The PDK used here is ASAP7 with modified .lib files: the timing, capacitance and power values were changed, while the .lef, .gds and wire RC files are unchanged. All results below are for the modified .lib, and differ from what the original PDK gives.

File: config.mk
export PLATFORM = asap7
export DESIGN_NAME = data_distributor
export DESIGN_NICKNAME = d
export VERILOG_FILES = /design/src/rtl/data_distributor_pkg.sv /design/src/rtl/data_distributor_slot.sv /design/src/rtl/data_distributor.sv
export SDC_FILE = /design/constraint.sdc
export NUM_CORES = 1
export LEC_CHECK = 0
export ABC_AREA = 0
export BUFFER_PORTS_ARGS = -buffer_cell BUFx2_ASAP7_75t_R
export CAP_MARGIN = 5
export CORE_MARGIN = 0.5
export CORE_UTILIZATION = 30
export CORNER = TC
export DETAILED_ROUTE_END_ITERATION = 10
export PLACE_DENSITY_LB_ADDON = 0.05
export SETUP_SLACK_MARGIN = 10.0
export SLEW_MARGIN = 20
export SYNTH_ARGS = -nofsm -noshare
export SYNTH_HDL_FRONTEND = slang
export SYNTH_SLANG_ARGS = --single-unit
export TC_NLDM_LIB_FILES = /design/modified/asap7sc7p5t_AO_RVT_TT_nldm_211120.lib /design/modified/asap7sc7p5t_INVBUF_RVT_TT_nldm_220122.lib /design/modified/asap7sc7p5t_OA_RVT_TT_nldm_211120.lib /design/modified/asap7sc7p5t_SIMPLE_RVT_TT_nldm_211120.lib /design/modified/asap7sc7p5t_SEQ_RVT_TT_nldm_220123.lib
export TNS_END_PERCENT = 50
File: constraint.sdc
# times in ps, capacitances in fF
create_clock -name clk -period 335 [get_ports clk]
set_input_delay 33.5 -clock clk [delete_from_list [all_inputs] [get_ports clk]]
set_output_delay 33.5 -clock clk [all_outputs]
set_load 1 [all_outputs]
File: src/rtl/data_distributor_pkg.sv
// Shared types and select-decode helpers for the distributor/selector pair.
// Helpers take selects zero-extended to MAX_SEL_WIDTH so any width up to that can reuse them.
package data_distributor_pkg;

  localparam int MAX_SEL_WIDTH = 32;
  localparam int MAX_IDX_WIDTH = $clog2(MAX_SEL_WIDTH);

  typedef enum logic {
    SLOT_EMPTY = 1'b0,
    SLOT_FULL  = 1'b1
  } slot_state_e;

  function automatic logic is_onehot(input logic [MAX_SEL_WIDTH-1:0] sel);
    return (sel != '0) && ((sel & (sel - MAX_SEL_WIDTH'(1))) == '0);
  endfunction

  // Index of the set bit; meaningful only when is_onehot(sel) holds.
  function automatic logic [MAX_IDX_WIDTH-1:0] onehot_to_index(input logic [MAX_SEL_WIDTH-1:0] sel);
    logic [MAX_IDX_WIDTH-1:0] idx;
    idx = '0;
    for (int i = 0; i < MAX_SEL_WIDTH; i++) begin
      if (sel[i]) idx = idx | MAX_IDX_WIDTH'(i);
    end
    return idx;
  endfunction

endpackage

File: src/rtl/data_distributor_slot.sv
// Single-entry output slot: write-enable fill, valid/ready drain, drain+refill in one cycle.
// The write enable is only raised by the top when the slot is empty or being drained.
module data_distributor_slot
  import data_distributor_pkg::*;
#(
  parameter int DATA_WIDTH = 2
) (
  input  logic                  clk,
  input  logic                  rst_n,
  input  logic                  i_wr_en,
  input  logic [DATA_WIDTH-1:0] i_wr_data,
  input  logic                  i_ready,
  output logic                  o_valid,
  output logic [DATA_WIDTH-1:0] o_data
);

  slot_state_e           r_state;
  logic [DATA_WIDTH-1:0] r_data;

  always_ff @(posedge clk) begin
    if (!rst_n) begin
      r_state <= SLOT_EMPTY;
      r_data  <= '0;
    end else if (i_wr_en) begin
      r_state <= SLOT_FULL;
      r_data  <= i_wr_data;
    end else if (i_ready) begin
      r_state <= SLOT_EMPTY;
    end
  end

  assign o_valid = (r_state == SLOT_FULL);
  assign o_data  = r_data;

endmodule

File: src/rtl/data_distributor.sv
// Registered 1-to-N scatter stage with one-hot select; illegal selects are consumed,
// flagged with a one-cycle sel_error pulse and counted in a saturating drop counter.
//
// Handshake: a word transfers on a rising edge where data_in_valid && data_in_ready;
// slot k transfers to its consumer on an edge where data_out_valid[k] && data_out_ready[k].
// data_in_ready never looks at data_in_valid.
module data_distributor
  import data_distributor_pkg::*;
#(
  parameter int SEL_WIDTH      = 4,
  parameter int DATA_WIDTH     = 2,
  parameter int DROP_CNT_WIDTH = 8
) (
  input  logic                      clk,
  input  logic                      rst_n,
  input  logic [SEL_WIDTH-1:0]      sel_in,
  input  logic [DATA_WIDTH-1:0]     data_in,
  input  logic                      data_in_valid,
  output logic                      data_in_ready,
  output logic [DATA_WIDTH-1:0]     data_out [SEL_WIDTH],
  output logic [SEL_WIDTH-1:0]      data_out_valid,
  input  logic [SEL_WIDTH-1:0]      data_out_ready,
  output logic                      sel_error,
  output logic [DROP_CNT_WIDTH-1:0] drop_count
);

  logic                      w_legal;
  logic                      w_slot_ok;
  logic                      w_drop;
  logic [SEL_WIDTH-1:0]      w_wr_en;
  logic                      r_sel_error;
  logic [DROP_CNT_WIDTH-1:0] r_drop_count;

  assign w_legal = is_onehot(MAX_SEL_WIDTH'(sel_in));
  // With a legal one-hot select, this reduction picks out exactly the selected slot.
  assign w_slot_ok     = |(sel_in & (~data_out_valid | data_out_ready));
  assign data_in_ready = w_legal ? w_slot_ok : 1'b1;
  assign w_drop        = data_in_valid & ~w_legal;
  assign w_wr_en       = (data_in_valid & w_legal & data_in_ready) ? sel_in : '0;

  for (genvar k = 0; k < SEL_WIDTH; k++) begin : g_slot
    data_distributor_slot #(
      .DATA_WIDTH(DATA_WIDTH)
    ) u_slot (
      .clk      (clk),
      .rst_n    (rst_n),
      .i_wr_en  (w_wr_en[k]),
      .i_wr_data(data_in),
      .i_ready  (data_out_ready[k]),
      .o_valid  (data_out_valid[k]),
      .o_data   (data_out[k])
    );
  end

  always_ff @(posedge clk) begin
    if (!rst_n) begin
      r_sel_error  <= 1'b0;
      r_drop_count <= '0;
    end else begin
      r_sel_error <= w_drop;
      if (w_drop && (r_drop_count != '1)) r_drop_count <= r_drop_count + 1'b1;
    end
  end

  assign sel_error  = r_sel_error;
  assign drop_count = r_drop_count;

endmodule

File: asap7_excerpts/config.mk
# Excerpt of asap7/config.mk
# A value set with ?= is a default, which the design's own settings replace.
export DONT_USE_CELLS          = *x1p*_ASAP7* *xp*_ASAP7*
export DONT_USE_CELLS          += SDF* ICG*
export IO_PLACER_H             ?= M4
export IO_PLACER_V             ?= M5
export PLACE_DENSITY ?= 0.60
export MIN_ROUTING_LAYER       ?= M2
export MIN_CLK_ROUTING_LAYER   ?= M4
export MAX_ROUTING_LAYER       ?= M7
File: asap7_excerpts/tech.lef
# Excerpt of asap7/lef/asap7_tech_1x_201209.lef
LAYER M2
  TYPE ROUTING ;
  DIRECTION HORIZONTAL ;
  WIDTH 0.018 ;
  PITCH 0.045 0.036 ;
END M2
LAYER M3
  TYPE ROUTING ;
  DIRECTION VERTICAL ;
  PITCH 0.036 ;
  WIDTH 0.018 ;
END M3
LAYER M4
  TYPE ROUTING ;
  DIRECTION HORIZONTAL ;
  PITCH 0.048 ;
  WIDTH 0.024 ;
END M4
LAYER M5
  TYPE ROUTING ;
  DIRECTION VERTICAL ;
  PITCH 0.048 ;
  WIDTH 0.024 ;
END M5
LAYER M6
  TYPE ROUTING ;
  DIRECTION HORIZONTAL ;
  PITCH 0.064 ;
  WIDTH 0.032 ;
END M6
LAYER M7
  TYPE ROUTING ;
  DIRECTION VERTICAL ;
  PITCH 0.064 ;
  WIDTH 0.032 ;
  TYPE ROUTING ;
  DIRECTION VERTICAL ;
END M7
# Excerpt of asap7/lef/asap7sc7p5t_28_R_1x_220121a.lef
SITE asap7sc7p5t
  CLASS CORE ;
  SIZE 0.054 BY 0.270 ;
END asap7sc7p5t
File: asap7_excerpts/setRC.tcl
# Excerpt of asap7/setRC.tcl
# kohm/um and fF/um, for estimates until the routed wires are extracted.
set_layer_rc -layer M2 -resistance 4.62311E-02 -capacitance 1.84542E-01
set_layer_rc -layer M3 -resistance 3.63251E-02 -capacitance 1.53955E-01
set_layer_rc -layer M4 -resistance 2.03083E-02 -capacitance 1.89434E-01
set_layer_rc -layer M5 -resistance 1.93005E-02 -capacitance 1.71593E-01
set_layer_rc -layer M6 -resistance 1.18619E-02 -capacitance 1.76146E-01
set_layer_rc -layer M7 -resistance 1.25311E-02 -capacitance 1.47030E-01
set_wire_rc -signal -resistance 3.23151E-02 -capacitance 1.73323E-01
set_wire_rc -clock -resistance 5.13971E-02 -capacitance 1.44549E-01
File: asap7_excerpts/modified/cells.lib
/* Modified .lib (not the original ASAP7 values) */
/* An excerpt, not the whole library; the values are the modified ones that the flow read. It holds,
   for a selection of cell families, the type with the most total area after synthesis of run 1. It
   also covers part of the worst setup path after synthesis of run 1. Some of that path's arcs have
   their delay table, with only the index points near the path's slews and loads. Of an arc's
   conditions, only those that set its delay on the path are kept. Further tables are examples, with
   their first few index points only. All files have the units and conditions of the first.
   Everything else is left out. */
/* /design/modified/asap7sc7p5t_AO_RVT_TT_nldm_211120.lib (modified) */
library (asap7sc7p5t_AO_RVT_TT_nldm_211120) {
  delay_model : table_lookup;
  capacitive_load_unit (1,ff);
  leakage_power_unit : "1pW";
  time_unit : "1ps";
  voltage_unit : "1V";
  nom_voltage : 0.7;
  lu_table_template (delay_template_7x7_x1) {
    variable_1 : input_net_transition;
    variable_2 : total_output_net_capacitance;
  }
  cell (AO21x1_ASAP7_75t_R) {
    area : 0.08748;
    leakage_power () {
      value : 283.919;
    }
    pin (Y) {
      direction : output;
      function : "(A1 * A2) + (B)";
      timing () {
        related_pin : "A2";
        timing_sense : positive_unate;
        timing_type : combinational;
        cell_fall (delay_template_7x7_x1) {
          index_1 ("5, 10");
          index_2 ("0.72, 1.44");
          values ( \
            "25.703, 29.8055", \
            "27.6364, 31.7438" \
          );
        }
      }
    }
    pin (A1) {
      direction : input;
      capacitance : 0.417019;
      rise_capacitance : 0.417019;
      fall_capacitance : 0.410609;
    }
    pin (A2) {
      direction : input;
      capacitance : 0.427515;
      rise_capacitance : 0.427515;
      fall_capacitance : 0.427207;
    }
    pin (B) {
      direction : input;
      capacitance : 0.428053;
      rise_capacitance : 0.423382;
      fall_capacitance : 0.428053;
    }
  }
}
/* /design/modified/asap7sc7p5t_INVBUF_RVT_TT_nldm_220122.lib (modified) */
library (asap7sc7p5t_INVBUF_RVT_TT_nldm_211120) {
  lu_table_template (delay_template_7x7_x1) {
    variable_1 : input_net_transition;
    variable_2 : total_output_net_capacitance;
  }
  power_lut_template (power_template_7x7_x1) {
    variable_1 : input_transition_time;
    variable_2 : total_output_net_capacitance;
  }
  cell (BUFx2_ASAP7_75t_R) {
    area : 0.0729;
    leakage_power () {
      value : 241.474;
    }
    pin (Y) {
      direction : output;
      function : "A";
      timing () {
        related_pin : "A";
        timing_sense : positive_unate;
        timing_type : combinational;
        cell_fall (delay_template_7x7_x1) {
          index_1 ("10, 20, 40");
          index_2 ("1.44, 2.88, 5.76");
          values ( \
            "22.7744, 26.2439, 32.1916", \
            "26.9328, 30.3056, 36.1775", \
            "34.2066, 37.7664, 43.7374" \
          );
        }
      }
      internal_power () {
        related_pin : "A";
        rise_power (power_template_7x7_x1) {
          index_1 ("5, 10, 20");
          index_2 ("1.44, 2.88");
          values ( \
            "0.154676, 0.162073", \
            "0.151432, 0.158214", \
            "0.144679, 0.149009" \
          );
        }
      }
    }
    pin (A) {
      direction : input;
      capacitance : 0.587707;
      rise_capacitance : 0.587707;
      fall_capacitance : 0.587653;
    }
  }
  cell (INVx1_ASAP7_75t_R) {
    area : 0.04374;
    leakage_power () {
      value : 119.2;
    }
    pin (Y) {
      direction : output;
      function : "!A";
      timing () {
        related_pin : "A";
        timing_sense : negative_unate;
        timing_type : combinational;
        cell_rise (delay_template_7x7_x1) {
          index_1 ("5, 10");
          index_2 ("0.72, 1.44");
          values ( \
            "7.66694, 10.9238", \
            "9.65629, 12.8936" \
          );
        }
      }
    }
    pin (A) {
      direction : input;
      capacitance : 0.570334;
      rise_capacitance : 0.570334;
      fall_capacitance : 0.570075;
    }
  }
}
/* /design/modified/asap7sc7p5t_OA_RVT_TT_nldm_211120.lib (modified) */
library (asap7sc7p5t_OA_RVT_TT_nldm_211120) {
  lu_table_template (delay_template_7x7_x1) {
    variable_1 : input_net_transition;
    variable_2 : total_output_net_capacitance;
  }
  power_lut_template (power_template_7x7_x1) {
    variable_1 : input_transition_time;
    variable_2 : total_output_net_capacitance;
  }
  cell (OA211x2_ASAP7_75t_R) {
    area : 0.11664;
    leakage_power () {
      value : 335.906;
    }
    pin (Y) {
      direction : output;
      function : "(A1 * B * C) + (A2 * B * C)";
      timing () {
        related_pin : "B";
        timing_sense : positive_unate;
        timing_type : combinational;
        when : "(A1 * A2 * C)";
        cell_fall (delay_template_7x7_x1) {
          index_1 ("10, 20");
          index_2 ("1.44, 2.88");
          values ( \
            "34.6253, 38.4254", \
            "37.7277, 41.5095" \
          );
        }
      }
      internal_power () {
        related_pin : "C";
        when : "(!A1 * A2 * B)";
        rise_power (power_template_7x7_x1) {
          index_1 ("5, 10, 20");
          index_2 ("1.44, 2.88, 5.76");
          values ( \
            "0.240835, 0.248746, 0.258853", \
            "0.238313, 0.246402, 0.257203", \
            "0.236516, 0.243985, 0.254137" \
          );
        }
      }
    }
    pin (A1) {
      direction : input;
      capacitance : 0.449045;
      rise_capacitance : 0.444473;
      fall_capacitance : 0.449045;
    }
    pin (A2) {
      direction : input;
      capacitance : 0.475555;
      rise_capacitance : 0.475319;
      fall_capacitance : 0.475555;
    }
    pin (B) {
      direction : input;
      capacitance : 0.362307;
      rise_capacitance : 0.362307;
      fall_capacitance : 0.356545;
    }
    pin (C) {
      direction : input;
      capacitance : 0.372098;
      rise_capacitance : 0.372098;
      fall_capacitance : 0.364188;
    }
  }
}
/* /design/modified/asap7sc7p5t_SIMPLE_RVT_TT_nldm_211120.lib (modified) */
library (asap7sc7p5t_SIMPLE_RVT_TT_nldm_211120) {
  lu_table_template (delay_template_7x7_x1) {
    variable_1 : input_net_transition;
    variable_2 : total_output_net_capacitance;
  }
  cell (AND4x2_ASAP7_75t_R) {
    area : 0.11664;
    leakage_power () {
      value : 277.126;
    }
    pin (Y) {
      direction : output;
      function : "(A * B * C * D)";
      timing () {
        related_pin : "D";
        timing_sense : positive_unate;
        timing_type : combinational;
        cell_fall (delay_template_7x7_x1) {
          index_1 ("10, 20");
          index_2 ("1.44, 2.88, 5.76");
          values ( \
            "15.5535, 17.8693, 21.8789", \
            "18.4398, 20.7539, 24.7541" \
          );
        }
      }
    }
    pin (A) {
      direction : input;
      capacitance : 0.445577;
      rise_capacitance : 0.444851;
      fall_capacitance : 0.445577;
    }
    pin (B) {
      direction : input;
      capacitance : 0.413366;
      rise_capacitance : 0.413366;
      fall_capacitance : 0.405166;
    }
    pin (C) {
      direction : input;
      capacitance : 0.411512;
      rise_capacitance : 0.411512;
      fall_capacitance : 0.402326;
    }
    pin (D) {
      direction : input;
      capacitance : 0.424362;
      rise_capacitance : 0.424362;
      fall_capacitance : 0.414846;
    }
  }
  cell (NAND2x1_ASAP7_75t_R) {
    area : 0.08748;
    leakage_power () {
      value : 172.435;
    }
    pin (Y) {
      direction : output;
      function : "(!A) + (!B)";
      timing () {
        related_pin : "A";
        timing_sense : negative_unate;
        timing_type : combinational;
        cell_rise (delay_template_7x7_x1) {
          index_1 ("5, 10");
          index_2 ("0.72, 1.44, 2.88");
          values ( \
            "12.5563, 16.143, 23.1386", \
            "14.6319, 18.3363, 25.3086" \
          );
        }
      }
    }
    pin (A) {
      direction : input;
      capacitance : 0.752539;
      rise_capacitance : 0.752539;
      fall_capacitance : 0.725018;
    }
    pin (B) {
      direction : input;
      capacitance : 0.752652;
      rise_capacitance : 0.751521;
      fall_capacitance : 0.752652;
    }
  }
  cell (NOR2x1_ASAP7_75t_R) {
    area : 0.08748;
    leakage_power () {
      value : 166.587;
    }
    pin (Y) {
      direction : output;
      function : "(!A * !B)";
      timing () {
        related_pin : "A";
        timing_sense : negative_unate;
        timing_type : combinational;
        cell_rise (delay_template_7x7_x1) {
          index_1 ("5, 10");
          index_2 ("0.72, 1.44, 2.88");
          values ( \
            "9.8759, 12.8614, 18.7428", \
            "11.4759, 14.4849, 20.3969" \
          );
        }
      }
    }
    pin (A) {
      direction : input;
      capacitance : 0.86117;
      rise_capacitance : 0.828819;
      fall_capacitance : 0.86117;
    }
    pin (B) {
      direction : input;
      capacitance : 0.874775;
      rise_capacitance : 0.874775;
      fall_capacitance : 0.872651;
    }
  }
  cell (OR3x1_ASAP7_75t_R) {
    area : 0.08748;
    leakage_power () {
      value : 128.422;
    }
    pin (Y) {
      direction : output;
      function : "(A) + (B) + (C)";
    }
    pin (A) {
      direction : input;
      capacitance : 0.579679;
      rise_capacitance : 0.579679;
      fall_capacitance : 0.577624;
    }
    pin (B) {
      direction : input;
      capacitance : 0.542001;
      rise_capacitance : 0.530908;
      fall_capacitance : 0.542001;
    }
    pin (C) {
      direction : input;
      capacitance : 0.542281;
      rise_capacitance : 0.530154;
      fall_capacitance : 0.542281;
    }
  }
  cell (OR4x1_ASAP7_75t_R) {
    area : 0.10206;
    pin (Y) {
      direction : output;
      function : "(A) + (B) + (C) + (D)";
      timing () {
        related_pin : "C";
        timing_sense : positive_unate;
        timing_type : combinational;
        cell_fall (delay_template_7x7_x1) {
          index_1 ("10, 20, 40");
          index_2 ("1.44, 2.88, 5.76");
          values ( \
            "44.3802, 51.5156, 63.433", \
            "46.58, 53.696, 65.6248", \
            "50.7328, 57.8372, 69.7422" \
          );
        }
      }
    }
    pin (A) {
      direction : input;
      capacitance : 0.584252;
      rise_capacitance : 0.584252;
      fall_capacitance : 0.580648;
    }
    pin (B) {
      direction : input;
      capacitance : 0.540818;
      rise_capacitance : 0.530253;
      fall_capacitance : 0.540818;
    }
    pin (C) {
      direction : input;
      capacitance : 0.536821;
      rise_capacitance : 0.526288;
      fall_capacitance : 0.536821;
    }
    pin (D) {
      direction : input;
      capacitance : 0.555887;
      rise_capacitance : 0.543696;
      fall_capacitance : 0.555887;
    }
  }
  cell (XNOR2x2_ASAP7_75t_R) {
    area : 0.16038;
    leakage_power () {
      value : 402.113;
    }
    pin (Y) {
      direction : output;
      function : "(A * B) + (!A * !B)";
      timing () {
        related_pin : "A";
        timing_sense : positive_unate;
        timing_type : combinational;
        when : "B";
        cell_rise (delay_template_7x7_x1) {
          index_1 ("5, 10, 20");
          index_2 ("1.44, 2.88, 5.76");
          values ( \
            "27.9301, 32.6437, 40.7385", \
            "29.4028, 34.1157, 42.2121", \
            "32.2701, 36.9675, 45.0337" \
          );
        }
      }
    }
    pin (A) {
      direction : input;
      capacitance : 1.02129;
      rise_capacitance : 1.01681;
      fall_capacitance : 1.02129;
    }
    pin (B) {
      direction : input;
      capacitance : 0.987365;
      rise_capacitance : 0.987365;
      fall_capacitance : 0.877559;
    }
  }
}
/* /design/modified/asap7sc7p5t_SEQ_RVT_TT_nldm_220123.lib (modified) */
library (asap7sc7p5t_SEQ_RVT_TT_nldm_220123) {
  lu_table_template (delay_template_7x7) {
    variable_1 : input_net_transition;
    variable_2 : total_output_net_capacitance;
  }
  power_lut_template (passive_power_template_7x1) {
    variable_1 : input_transition_time;
  }
  cell (DFFHQNx1_ASAP7_75t_R) {
    area : 0.2916;
    leakage_power () {
      value : 367.579;
    }
    pin (QN) {
      direction : output;
      function : "IQN";
      timing () {
        related_pin : "CLK";
        timing_sense : non_unate;
        timing_type : rising_edge;
        cell_fall (delay_template_7x7) {
          index_1 ("5, 10, 20");
          index_2 ("2.88, 5.76");
          values ( \
            "53.0504, 64.2341", \
            "54.6148, 65.7988", \
            "57.5589, 68.7457" \
          );
        }
      }
    }
    pin (CLK) {
      direction : input;
      capacitance : 0.346557;
      rise_capacitance : 0.346361;
      fall_capacitance : 0.346557;
      internal_power () {
        when : "(!D * !QN)";
        fall_power (passive_power_template_7x1) {
          index_1 ("5, 10");
          values ( \
            "0.45907, 0.456324" \
          );
        }
      }
    }
    pin (D) {
      direction : input;
      capacitance : 0.40794;
      rise_capacitance : 0.40794;
      fall_capacitance : 0.405665;
    }
    ff (IQN,IQNN) {
      clocked_on : "CLK";
      next_state : "!D";
    }
  }
}
# results with the modified .lib
; The excerpt's cells in the synthesized netlist of run 1
[synth_cell_usage]
columns = lib_cell, count, area_um2
row1 = DFFHQNx1, 21, 6.124
row2 = OA211x2, 11, 1.283
row3 = BUFx2, 17, 1.239
row4 = INVx1, 27, 1.181
row5 = AO21x1, 7, 0.612
row6 = NAND2x1, 7, 0.612
row7 = NOR2x1, 6, 0.525
row8 = OR3x1, 5, 0.437
row9 = XNOR2x2, 2, 0.321
row10 = AND4x2, 2, 0.233
row11 = OR4x1, 2, 0.204
row12 = types not in the excerpt (14), 32, 3.907
row13 = all cells, 139, 16.680

; Worst setup path after synthesis of run 1, arc by arc
; No wires, ideal clock.
[synth_launch]
path_type = register to register
launch_clock_arrival_ps = 0.0
[synth_arcs]
columns = lib_cell, arc, edge_in_out, input_slew_ps, fanout, load_cap_fF, arc_delay_ps, out_arrival_ps
row1 = DFFHQNx1, CLK -> QN, rise -> fall, 0.0, 4, 2.99, 51.9, 51.9
row2 = OR4x1, C -> Y, fall -> fall, 32.1, 5, 2.90, 56.3, 108.2
row3 = OA211x2, A1 -> Y, fall -> fall, 31.3, 1, 0.41, 33.1, 141.4
row4 = AND4x2, D -> Y, fall -> fall, 11.3, 4, 2.48, 17.6, 159.0
row5 = AO21x1, A2 -> Y, fall -> fall, 9.8, 1, 0.36, 25.5, 184.5
row6 = OA211x2, B -> Y, fall -> fall, 10.4, 1, 0.59, 32.5, 217.0
row7 = BUFx2, A -> Y, fall -> fall, 11.9, 1, 0.41, 21.1, 238.1
[synth_path_end]
t_arrival_ps = 238.1
required_ps = 330.2
slack_ps = 92.1

# results with the modified .lib
==> results.md, run 1 <==
* Status: finished, final reports clean
* Num CTS Buffers at 3
* Hold Path Class: input port to flip-flop
* Post-CTS Setup Bufs at 0
* Pint at 0.0802 mW
* Final net count at 173
* Pwr Density at 5630 nW/um2
* Register area at 6.12 um2
* Synth warn at 1
* Max-Cap Viols at 0
* Die ar. at 71.5 um2
* DRT antenna net count at 0
* Slowest cell on crit path: DFFHQNx1
* Total Wirelength at 289 um
* Share of the synthesized area in the top cell type at 36.7%
* Post-Syn Area at 16.7 um2
* Fill count at 288
* Final Setup Violations at 0
* Leading area contributor after synthesis: DFFHQNx1
* RSZ-0062 raised after global routing: false
* Setup TNS at 0 ps
* Final hold viol count at 0
* Setup Skew at 3.63 ps
* Final period utilization at 88.3%
* Die height at 8.46 um
* Max incr delay on CP at 60 ps
* WL per Instance at 1.36 um
* Critical path cell sequence: OAI21x1, NAND2x1, AO221x2, AO21x1, BUFx2
* Slew @ Worst Pin at 81.5 ps
* Yosys reg bits at 21
* Initial drt markers at 11
* Drt drc at 0
* Largest net degree at the start of global routing at 16
* Total GRT Usage at 5.55%
* Switching part of the total power at 27.3%
* Max_slew headroom at 74.5%
* CP Class: flip-flop to output pin
* Design Area, Final at 19.6 um2
* Root buf cell: BUFx2
* Logic gate share of total power at 18.3%
* Clk buf depth at 2
* Worst Path Max Fanout at 6
* Port-buffer cells at 34
* Share of layout cells above drive strength 1 at 42.1%
* CP Capture Type: output pin
* Post-synth cell types at 25
* Cell family with most CP delay: compound AO/OA/AOI/OAI gates
* First-pass GRT wire length at 486 um
* CP Buf/Inv Count at 1
* Antenna diodes at 0
* Post-Synthesis Cells at 139
* Final hold slack at 9.42 ps
* Worst EP required at 302 ps
* Largest cells by area after synthesis: DFFHQNx1, OA211x2, BUFx2, INVx1, OAI21x1
* Total power at 0.110 mW
* Hold-fix buffers, CTS at 0
* Post-synthesis sequential area ratio at 36.7%
* Crit start category: flip-flop
* Data arrival, critical path at 262 ps
* Die W at 8.46 um
* Total grt overflow at 0
* Max H-tree Level at 1
* Std cell rows at 27
* Sequential Power Share at 56.5%
* Syn nets at 152
* IO Pins at 35
* Clock transition at path regs at 34 ps
* CTS tree: built
* Area grow syn2layout at 17.6%
* Mean Syn Cell Area at 0.120 um2
* Cell Area, Placed at 19.3 um2
* P_sw at 0.0302 mW
* Core area at 53.9 um2
* Placer Congestion at 0.492
* 1st-pass router iterations at 2
* Vias in the first global route at 1139
* TritonCTS Sinks at 21
* Post-DP HPWL at 234 um
* Max Fclk at 3380 MHz
* Worst VDD drop at 1.14 mV
* Clock power frac at 25.2%
* Slew Limit Fails at 0
* Total number of vias at 1141
* Starting Density at 30.9%
* Tmin final at 296 ps
* Worst-Skew Late Latency at 51 ps
* Vias/cell at 5.36
* Multi-input gate area at 7.99 um2
* P_leak at 32.1 nW
* CTS resizes at 0
==> cells in the mapped netlist <==
cell type,count
INVx1,27
DFFHQNx1,21
BUFx2,17
OA211x2,11
AO21x1,7
NAND2x1,7
NOR2x1,6
OAI21x1,6
OR3x1,5
AOI21x1,4
OA21x2,4
OR2x2,3
OR4x2,3
AND2x2,2
AND3x1,2
AND4x1,2
AND4x2,2
OR4x1,2
XNOR2x2,2
AO211x2,1
AO221x2,1
BUFx6f,1
NAND3x2,1
NOR3x1,1
XNOR2x1,1
==> logic make-up (layout without fill, tap and decap cells) <==
group | after synthesis | in the layout | share of synthesized area (%)
AO/OA/AOI/OAI | 34 | 34 | 23.2
buffers and inverters | 45 | 65 | 15.4
flip-flops | 21 | 21 | 36.7
XOR/XNOR | 3 | 3 | 2.97
AND/OR/NAND/NOR | 36 | 36 | 21.8
==> layout by cell type (no fill, tap or decap), types with 2 or more instances in the layout <==
| cell type | count |
|---|---|
| INVx1 | 28 |
| OA211x2 | 11 |
| AO21x1 | 7 |
| NAND2x1 | 7 |
| AND4x2 | 2 |
| AND3x1 | 2 |
| NOR2x1 | 6 |
| OR2x2 | 3 |
| OAI21x1 | 6 |
| AOI21x1 | 4 |
| OR3x1 | 5 |
| XNOR2x2 | 2 |
| OR4x1 | 2 |
| OA21x2 | 4 |
| AND4x1 | 2 |
| OR4x2 | 3 |
| AND2x2 | 2 |
| DFFHQNx1 | 21 |
| BUFx2 | 37 |
==> cell type report <==
type	instances	share of cell area, %
Multi-Input combinational cell	73	40.7
Sequential cell	21	31.2
Timing Repair Buffer	34	12.6
Inverter	27	6.02
Tap cell	54	8.03
Clock buffer	3	1.12
Clock inverter	1	0.223
==> worst reg2reg max path: cells and delay by family (launching register included) <==
kind,cells,stage delay (ps)
AND/OR/NAND/NOR,2,77
flip-flops,1,63
AO/OA/AOI/OAI,3,96
==> layer usage <==
layer / wire length (um) / up-vias / global-route usage [%]
M7: 0 / - / 0
M6: 0 / 0 / 0
M5: 16 / 0 / 2.71
M4: 16 / 25 / 1.74
M3: 126 / 48 / 10.3
M2: 129 / 584 / 12.5
M1: - / 484 / -
==> stage by stage <==
step           setup WS (ps)  cells  util [%]
6_report                39.0    213      36.4
5_1_grt                 24.7    213      36.4
4_1_cts                 35.9    213      36.4
3_5_place_dp            72.4    209      35.9
3_3_place_gp            75.1    209      35.9
2_1_floorplan           92.1    139         -
==> final timing paths <==
path | from | to | slack, ps | cells after the start
min | data_out_ready[1] | g_slot[1].u_slot.o_valid | 9 | 3
min reg2reg | drop_count[7] | drop_count[7] | 54 | 1
max reg2reg | drop_count[2] | drop_count[4] | 101 | 5
max | g_slot[0].u_slot.o_valid | data_in_ready | 39 | 5
==> state kept, by name, indices dropped and copies added, names as in the netlist <==
signal	cells
drop_count	8
g_slot.u_slot.o_data	8
g_slot.u_slot.o_valid	4
sel_error	1
==> power groups by stage <==
stage / clock, mW / combinational, mW / sequential [mW]
6_report: 0.0278 / 0.0202 / 0.0624
5_1_grt: 0.0306 / 0.0214 / 0.0625
4_1_cts: 0.0284 / 0.0205 / 0.0624
3_5_place_dp: 0 / 0.0204 / 0.0650
3_3_place_gp: 0 / 0.0205 / 0.0650
2_1_floorplan: 0 / 0.0141 / 0.0649
Note: power is estimated with default switching activity, not from simulation.
==> inputs of run 2 (changes only) <==
- PLACE_DENSITY: not set -> 0.52
- PLACE_DENSITY_LB_ADDON: 0.05 -> not set
# results with the modified .lib
==> results.md, run 2 (same netlist as run 1, synthesis figures left out) <==
* Status: finished, final reports clean
* Worst-Skew Late Latency at 52 ps (about the same)
* Dpl ws at 72.5 ps (+0.124 ps)
* Placer Congestion at 0.500 (+1.6%)
* Num CTS Buffers at 3 (unchanged)
* Clock transition at path regs at 34 ps (about the same)
* Std cell rows at 27 (unchanged)
* Max-Cap Viols at 0 (unchanged)
* Setup TNS at 0 ps (unchanged)
* Total Wirelength at 300 um (+3.8%)
* Total power at 0.110 mW (about the same)
* TritonCTS Sinks at 21 (unchanged)
* Commonest non-fill, non-tap cell in the layout: BUFx2
* Core area at 53.9 um2 (unchanged)
* Die W at 8.46 um (unchanged)
* Port-buffer cells at 34 (unchanged)
* Worst Path Max Fanout at 6 (unchanged)
* Hold Path Class: input port to flip-flop
* Vias/cell at 5.59 (+4.3%)
* Crit start category: flip-flop
* Clk buf depth at 2 (unchanged)
* CP Capture Type: output pin
* Share of layout cells above drive strength 1 at 42.1% (unchanged)
* WL per Instance at 1.41 um (+3.8%)
* CP Class: flip-flop to output pin
* Final WS setup at 39.4 ps (+0.383 ps)
* Total number of vias at 1190 (+4.3%)
* Max incr delay on CP at 59 ps (about the same)
* Critical path cell sequence: OR2x2, AO221x2, AO21x1, BUFx2
* Slew Limit Fails at 0 (unchanged)
* 1st-pass router iterations at 4 (+2)
* Data arrival, critical path at 262 ps (about the same)
* First-pass GRT wire length at 490 um (+0.82%)
* Root buf cell: BUFx2
* CTS resizes at 0 (unchanged)
* Die ar. at 71.5 um2 (unchanged)
* Initial drt markers at 19 (+8)
* DRT antenna net count at 0 (unchanged)
* Vias in the first global route at 1170 (+2.7%)
* Area grow syn2layout at 17.6% (unchanged)
* Starting Density at 30.9% (unchanged)
* Drt drc at 0 (unchanged)
* Hold-fix buffers, CTS at 0 (unchanged)
* Final Setup Violations at 0 (unchanged)
* CTS tree: built
* Die height at 8.46 um (unchanged)
* Final hold viol count at 0 (unchanged)
* Max Fclk at 3380 MHz (+0.13%)
* Largest net degree at the start of global routing at 16 (unchanged)
* Tmin final at 296 ps (-0.383 ps)
* Final hold slack at 10.4 ps (+0.996 ps)
* CP Buf/Inv Count at 1 (unchanged)
* Final period utilization at 88.2% (-0.11 points)
* RSZ-0062 raised after global routing: false
* Post-CTS Setup Bufs at 0 (unchanged)
* Design Area, Final at 19.6 um2 (unchanged)
* Cell family with most CP delay: compound AO/OA/AOI/OAI gates
* Antenna diodes at 0 (unchanged)
* Worst VDD drop at 1.45 mV (+27%)
* Total grt overflow at 0 (unchanged)
* Slew @ Worst Pin at 79.9 ps (-1.60 ps)
* Pwr Density at 5630 nW/um2 (about the same)
* Worst EP required at 302 ps (about the same)
* P_leak at 32.1 nW (unchanged)
* Max H-tree Level at 1 (unchanged)
* Setup Skew at 4.25 ps (+0.621 ps)
* Max_slew headroom at 75.0% (+0.50 points)
* Final net count at 173 (unchanged)
* Post-DP HPWL at 241 um (+3.1%)
* Slowest cell on crit path: AO221x2
* Cell Area, Placed at 19.3 um2 (unchanged)
* Total GRT Usage at 5.53% (-0.021 points)
* Most frequent cells in the layout: BUFx2, INVx1, DFFHQNx1
* IO Pins at 35 (unchanged)
run 2: cell counts in the layout (fill, tap and decap cells not counted):
No cell type changed its count.
run 2: cell type report:
type / count / area (um2)
Inverter: 27 / 1.18
Fill cell: 290 / 34.3
Tap cell: 54 / 1.57
Sequential cell: 21 / 6.12
Timing Repair Buffer: 34 / 2.48
Clock buffer: 3 / 0.219
Multi-Input combinational cell: 73 / 7.99
Clock inverter: 1 / 0.0437
run 2: power breakdown:
group          internal, mW  switching (mW)  leakage, nW  total (mW)
clock               0.00879          0.0189        0.422      0.0277
combinational        0.0103         0.00993         24.3      0.0203
sequential           0.0611         0.00129         7.41      0.0624
total                0.0802          0.0301         32.1       0.110
run 2: layer usage:
layer	share of wire, %	up-vias	routed length, um	GRT usage [%]
M7	0	-	0	0
M6	0	0	0	0
M5	3.3	0	10	1.64
M4	11	15	33	2.47
M3	48	68	143	11.7
M2	37	624	112	11.0
M1	-	483	-	-
run 2: path summary, 6_finish.rpt:
| check | startpoint | end | slack, ps | depth (start not counted) |
|---|---|---|---|---|
| max | g_slot[3].u_slot.o_valid | data_in_ready | 39 | 4 |
| min | data_out_ready[1] | g_slot[1].u_slot.o_valid | 10 | 3 |
| max reg2reg | drop_count[2] | drop_count[4] | 103 | 5 |
| min reg2reg | drop_count[7] | drop_count[7] | 55 | 1 |
run 2: through the flow:
stage,instances,utilization (%)
6_report,213,36.4
5_1_grt,213,36.4
4_1_cts,213,36.4
3_5_place_dp,209,35.9
3_3_place_gp,209,35.9
2_1_floorplan,139,-
run 2: tightest hold or removal path: stages:
cell and delay, ps:
BUFx2 18, OA21x2 19, NOR2x1 7
==> inputs of run 3 (changes only) <==
- BUFFER_PORTS_ARGS: -buffer_cell BUFx2_ASAP7_75t_R -> not set
- DONT_BUFFER_PORTS: not set -> 1
- HOLD_SLACK_MARGIN: not set -> 8.0
- PLACE_DENSITY: 0.52 -> 0.46
# results with the modified .lib
==> results.md, run 3 (same netlist as run 1, synthesis figures left out) <==
* HP Start: rst_n
* Core area at 53.9 um2 (unchanged)
* Max incr delay on CP at 59 ps (about the same)
* Port-buffer cells at 0 (-100%)
* Max-Cap Viols at 0 (unchanged)
* Setup Skew at 4.28 ps (+0.0282 ps)
* P_leak at 28.1 nW (-12%)
* Max_slew headroom at 74.3% (-0.71 points)
* CP Class: flip-flop to output pin
* Die W at 8.46 um (unchanged)
* Worst VDD drop at 1.13 mV (-22%)
* TritonCTS Sinks at 21 (unchanged)
* Max Fclk at 3610 MHz (+6.8%)
* Vias in the first global route at 1087 (-7.1%)
* Wl on M2 at 117 um (+4.5%)
* Worst Path Max Fanout at 6 (unchanged)
* Die ar. at 71.5 um2 (unchanged)
* Slowest cell on crit path: AO221x2
* Worst EP required at 302 ps (about the same)
* Multi-input gate area at 7.99 um2 (unchanged)
* Worst reg2reg startpoint: drop_count[2]
* WL per Instance at 1.55 um (+10%)
* Hold-fix buffers, CTS at 13 (+13)
* Commonest non-fill, non-tap cell in the layout: INVx1
* Largest net degree at the start of global routing at 15 (-1)
* Slew Limit Fails at 0 (unchanged)
* Root buf cell: BUFx2
* Status: finished, final reports clean
* First-pass GRT wire length at 470 um (-4.1%)
* WL M4 at 32 um (-3.0%)
* Register area at 6.12 um2 (unchanged)
* Final net count at 153 (-12%)
* Starting Density at 30.9% (unchanged)
* Share of layout cells above drive strength 1 at 34.5% (-7.6 points)
* Post-DP HPWL at 228 um (-5.4%)
* RSZ-0062 raised after global routing: false
* Top Metal Used: M5
* Hold Path Class: input port to flip-flop
* Crit. Startpoint: g_slot[0].u_slot.o_valid
* CP Capture Type: output pin
* DRT antenna net count at 0 (unchanged)
* Data arrival, critical path at 243 ps (-19 ps)
* CTS resizes at 0 (unchanged)
* Placer Congestion at 0.494 (-1.3%)
* Total grt overflow at 0 (unchanged)
* Vias/cell at 5.63 (+0.72%)
* Total GRT Usage at 5.56% (+0.032 points)
* Pwr Density at 5970 nW/um2 (+6.1%)
* CTS tree: built
* Post-CTS Setup Bufs at 0 (unchanged)
* Die height at 8.46 um (unchanged)
* Total number of vias at 1086 (-8.7%)
* Placed cells at 175 (-16%)
* Max H-tree Level at 1 (unchanged)
* 1st-pass router iterations at 3 (-1)
* Setup TNS at 0 ps (unchanged)
* Critical path cell sequence: OAI21x1, NAND2x1, AO221x2, AO21x1
* Area grow syn2layout at 8.91%
* Most frequent cells in the layout: INVx1, DFFHQNx1, BUFx2
* Total Wirelength at 299 um (-0.33%)
* Antenna diodes at 0 (unchanged)
* Crit start category: flip-flop
* Finished Layout Cells at 193 (-9.4%)
* Final Setup Violations at 0 (unchanged)
* IO Pins at 35 (unchanged)
* Fill count at 275 (-5.2%)
* Drt drc at 0 (unchanged)
* Num CTS Buffers at 3 (unchanged)
* Initial drt markers at 22 (+3)
* Clock transition at path regs at 37 ps (+3 ps)
* Worst-Skew Late Latency at 53 ps (about the same)
* Final hold viol count at 0 (unchanged)
* Tmin final at 277 ps (-18.9 ps)
* Final period utilization at 82.6% (-5.7 points)
* Slew @ Worst Pin at 82.2 ps (+2.26 ps)
* Std cell rows at 27 (unchanged)
* Clk buf depth at 2 (unchanged)
* M3 routed WL at 136 um (-4.9%)
## run 3: cell types whose count changed in the layout (fill, tap and decap cells not counted), sizes merged
cell	change
BUF	-20
## run 3: area by class of cell
| type | count | area share, % |
|---|---|---|
| multi-input cells | 73 | 44.0 |
| flip-flops and latches | 21 | 33.7 |
| well taps | 54 | 8.67 |
| inverters | 27 | 6.50 |
| repair buffers | 14 | 5.62 |
| clock buffers | 3 | 1.20 |
| clock inverters | 1 | 0.321 |
## run 3: metal layers
layer | vias to the layer above | global-route usage (%)
M1 | 445 | -
M2 | 568 | 11.2
M3 | 56 | 11.1
M4 | 17 | 3.31
M5 | 0 | 1.57
M6 | 0 | 0
M7 | - | 0
## run 3: where the power goes
part / leakage (nW) / switching [mW] / internal, mW / total [mW]
combinational: 20.2 / 0.00783 / 0.00884 / 0.0167
sequential: 7.41 / 0.00127 / 0.0610 / 0.0623
clock: 0.481 / 0.0205 / 0.00901 / 0.0295
## run 3: final timing paths
check	slack [ps]	endpoint	cells past startpoint
worst max-delay path	58	data_in_ready	4
worst min register to register	54	drop_count[7]	1
worst max register to register	100	drop_count[5]	6
worst min-delay path	10	g_slot[0].u_slot.o_valid	2
## run 3: through the flow
| step | utilization [%] | instance area [um2] | total power [mW] | setup WS (ps) | hold slack [ps] |
|---|---|---|---|---|---|
| finish | 33.7 | 18.2 | 0.109 | 58.4 | 10.3 |
| global route | 33.7 | 18.2 | 0.112 | 48.0 | 11.0 |
| CTS | 33.5 | 18.1 | 0.109 | 56.9 | 8.34 |
| detailed placement | 31.3 | 16.9 | 0.0789 | 105 | 33.9 |
| global placement | 31.3 | 16.9 | 0.0788 | 108 | 33.9 |
| floorplan | - | 16.7 | 0.0790 | 92.1 | 47.7 |
## run 3: worst max-delay path: cells and delay by family (launching register included)
kind,cells,cell delay [ps]
simple gates,1,12
compound gates,3,118
flops,1,59
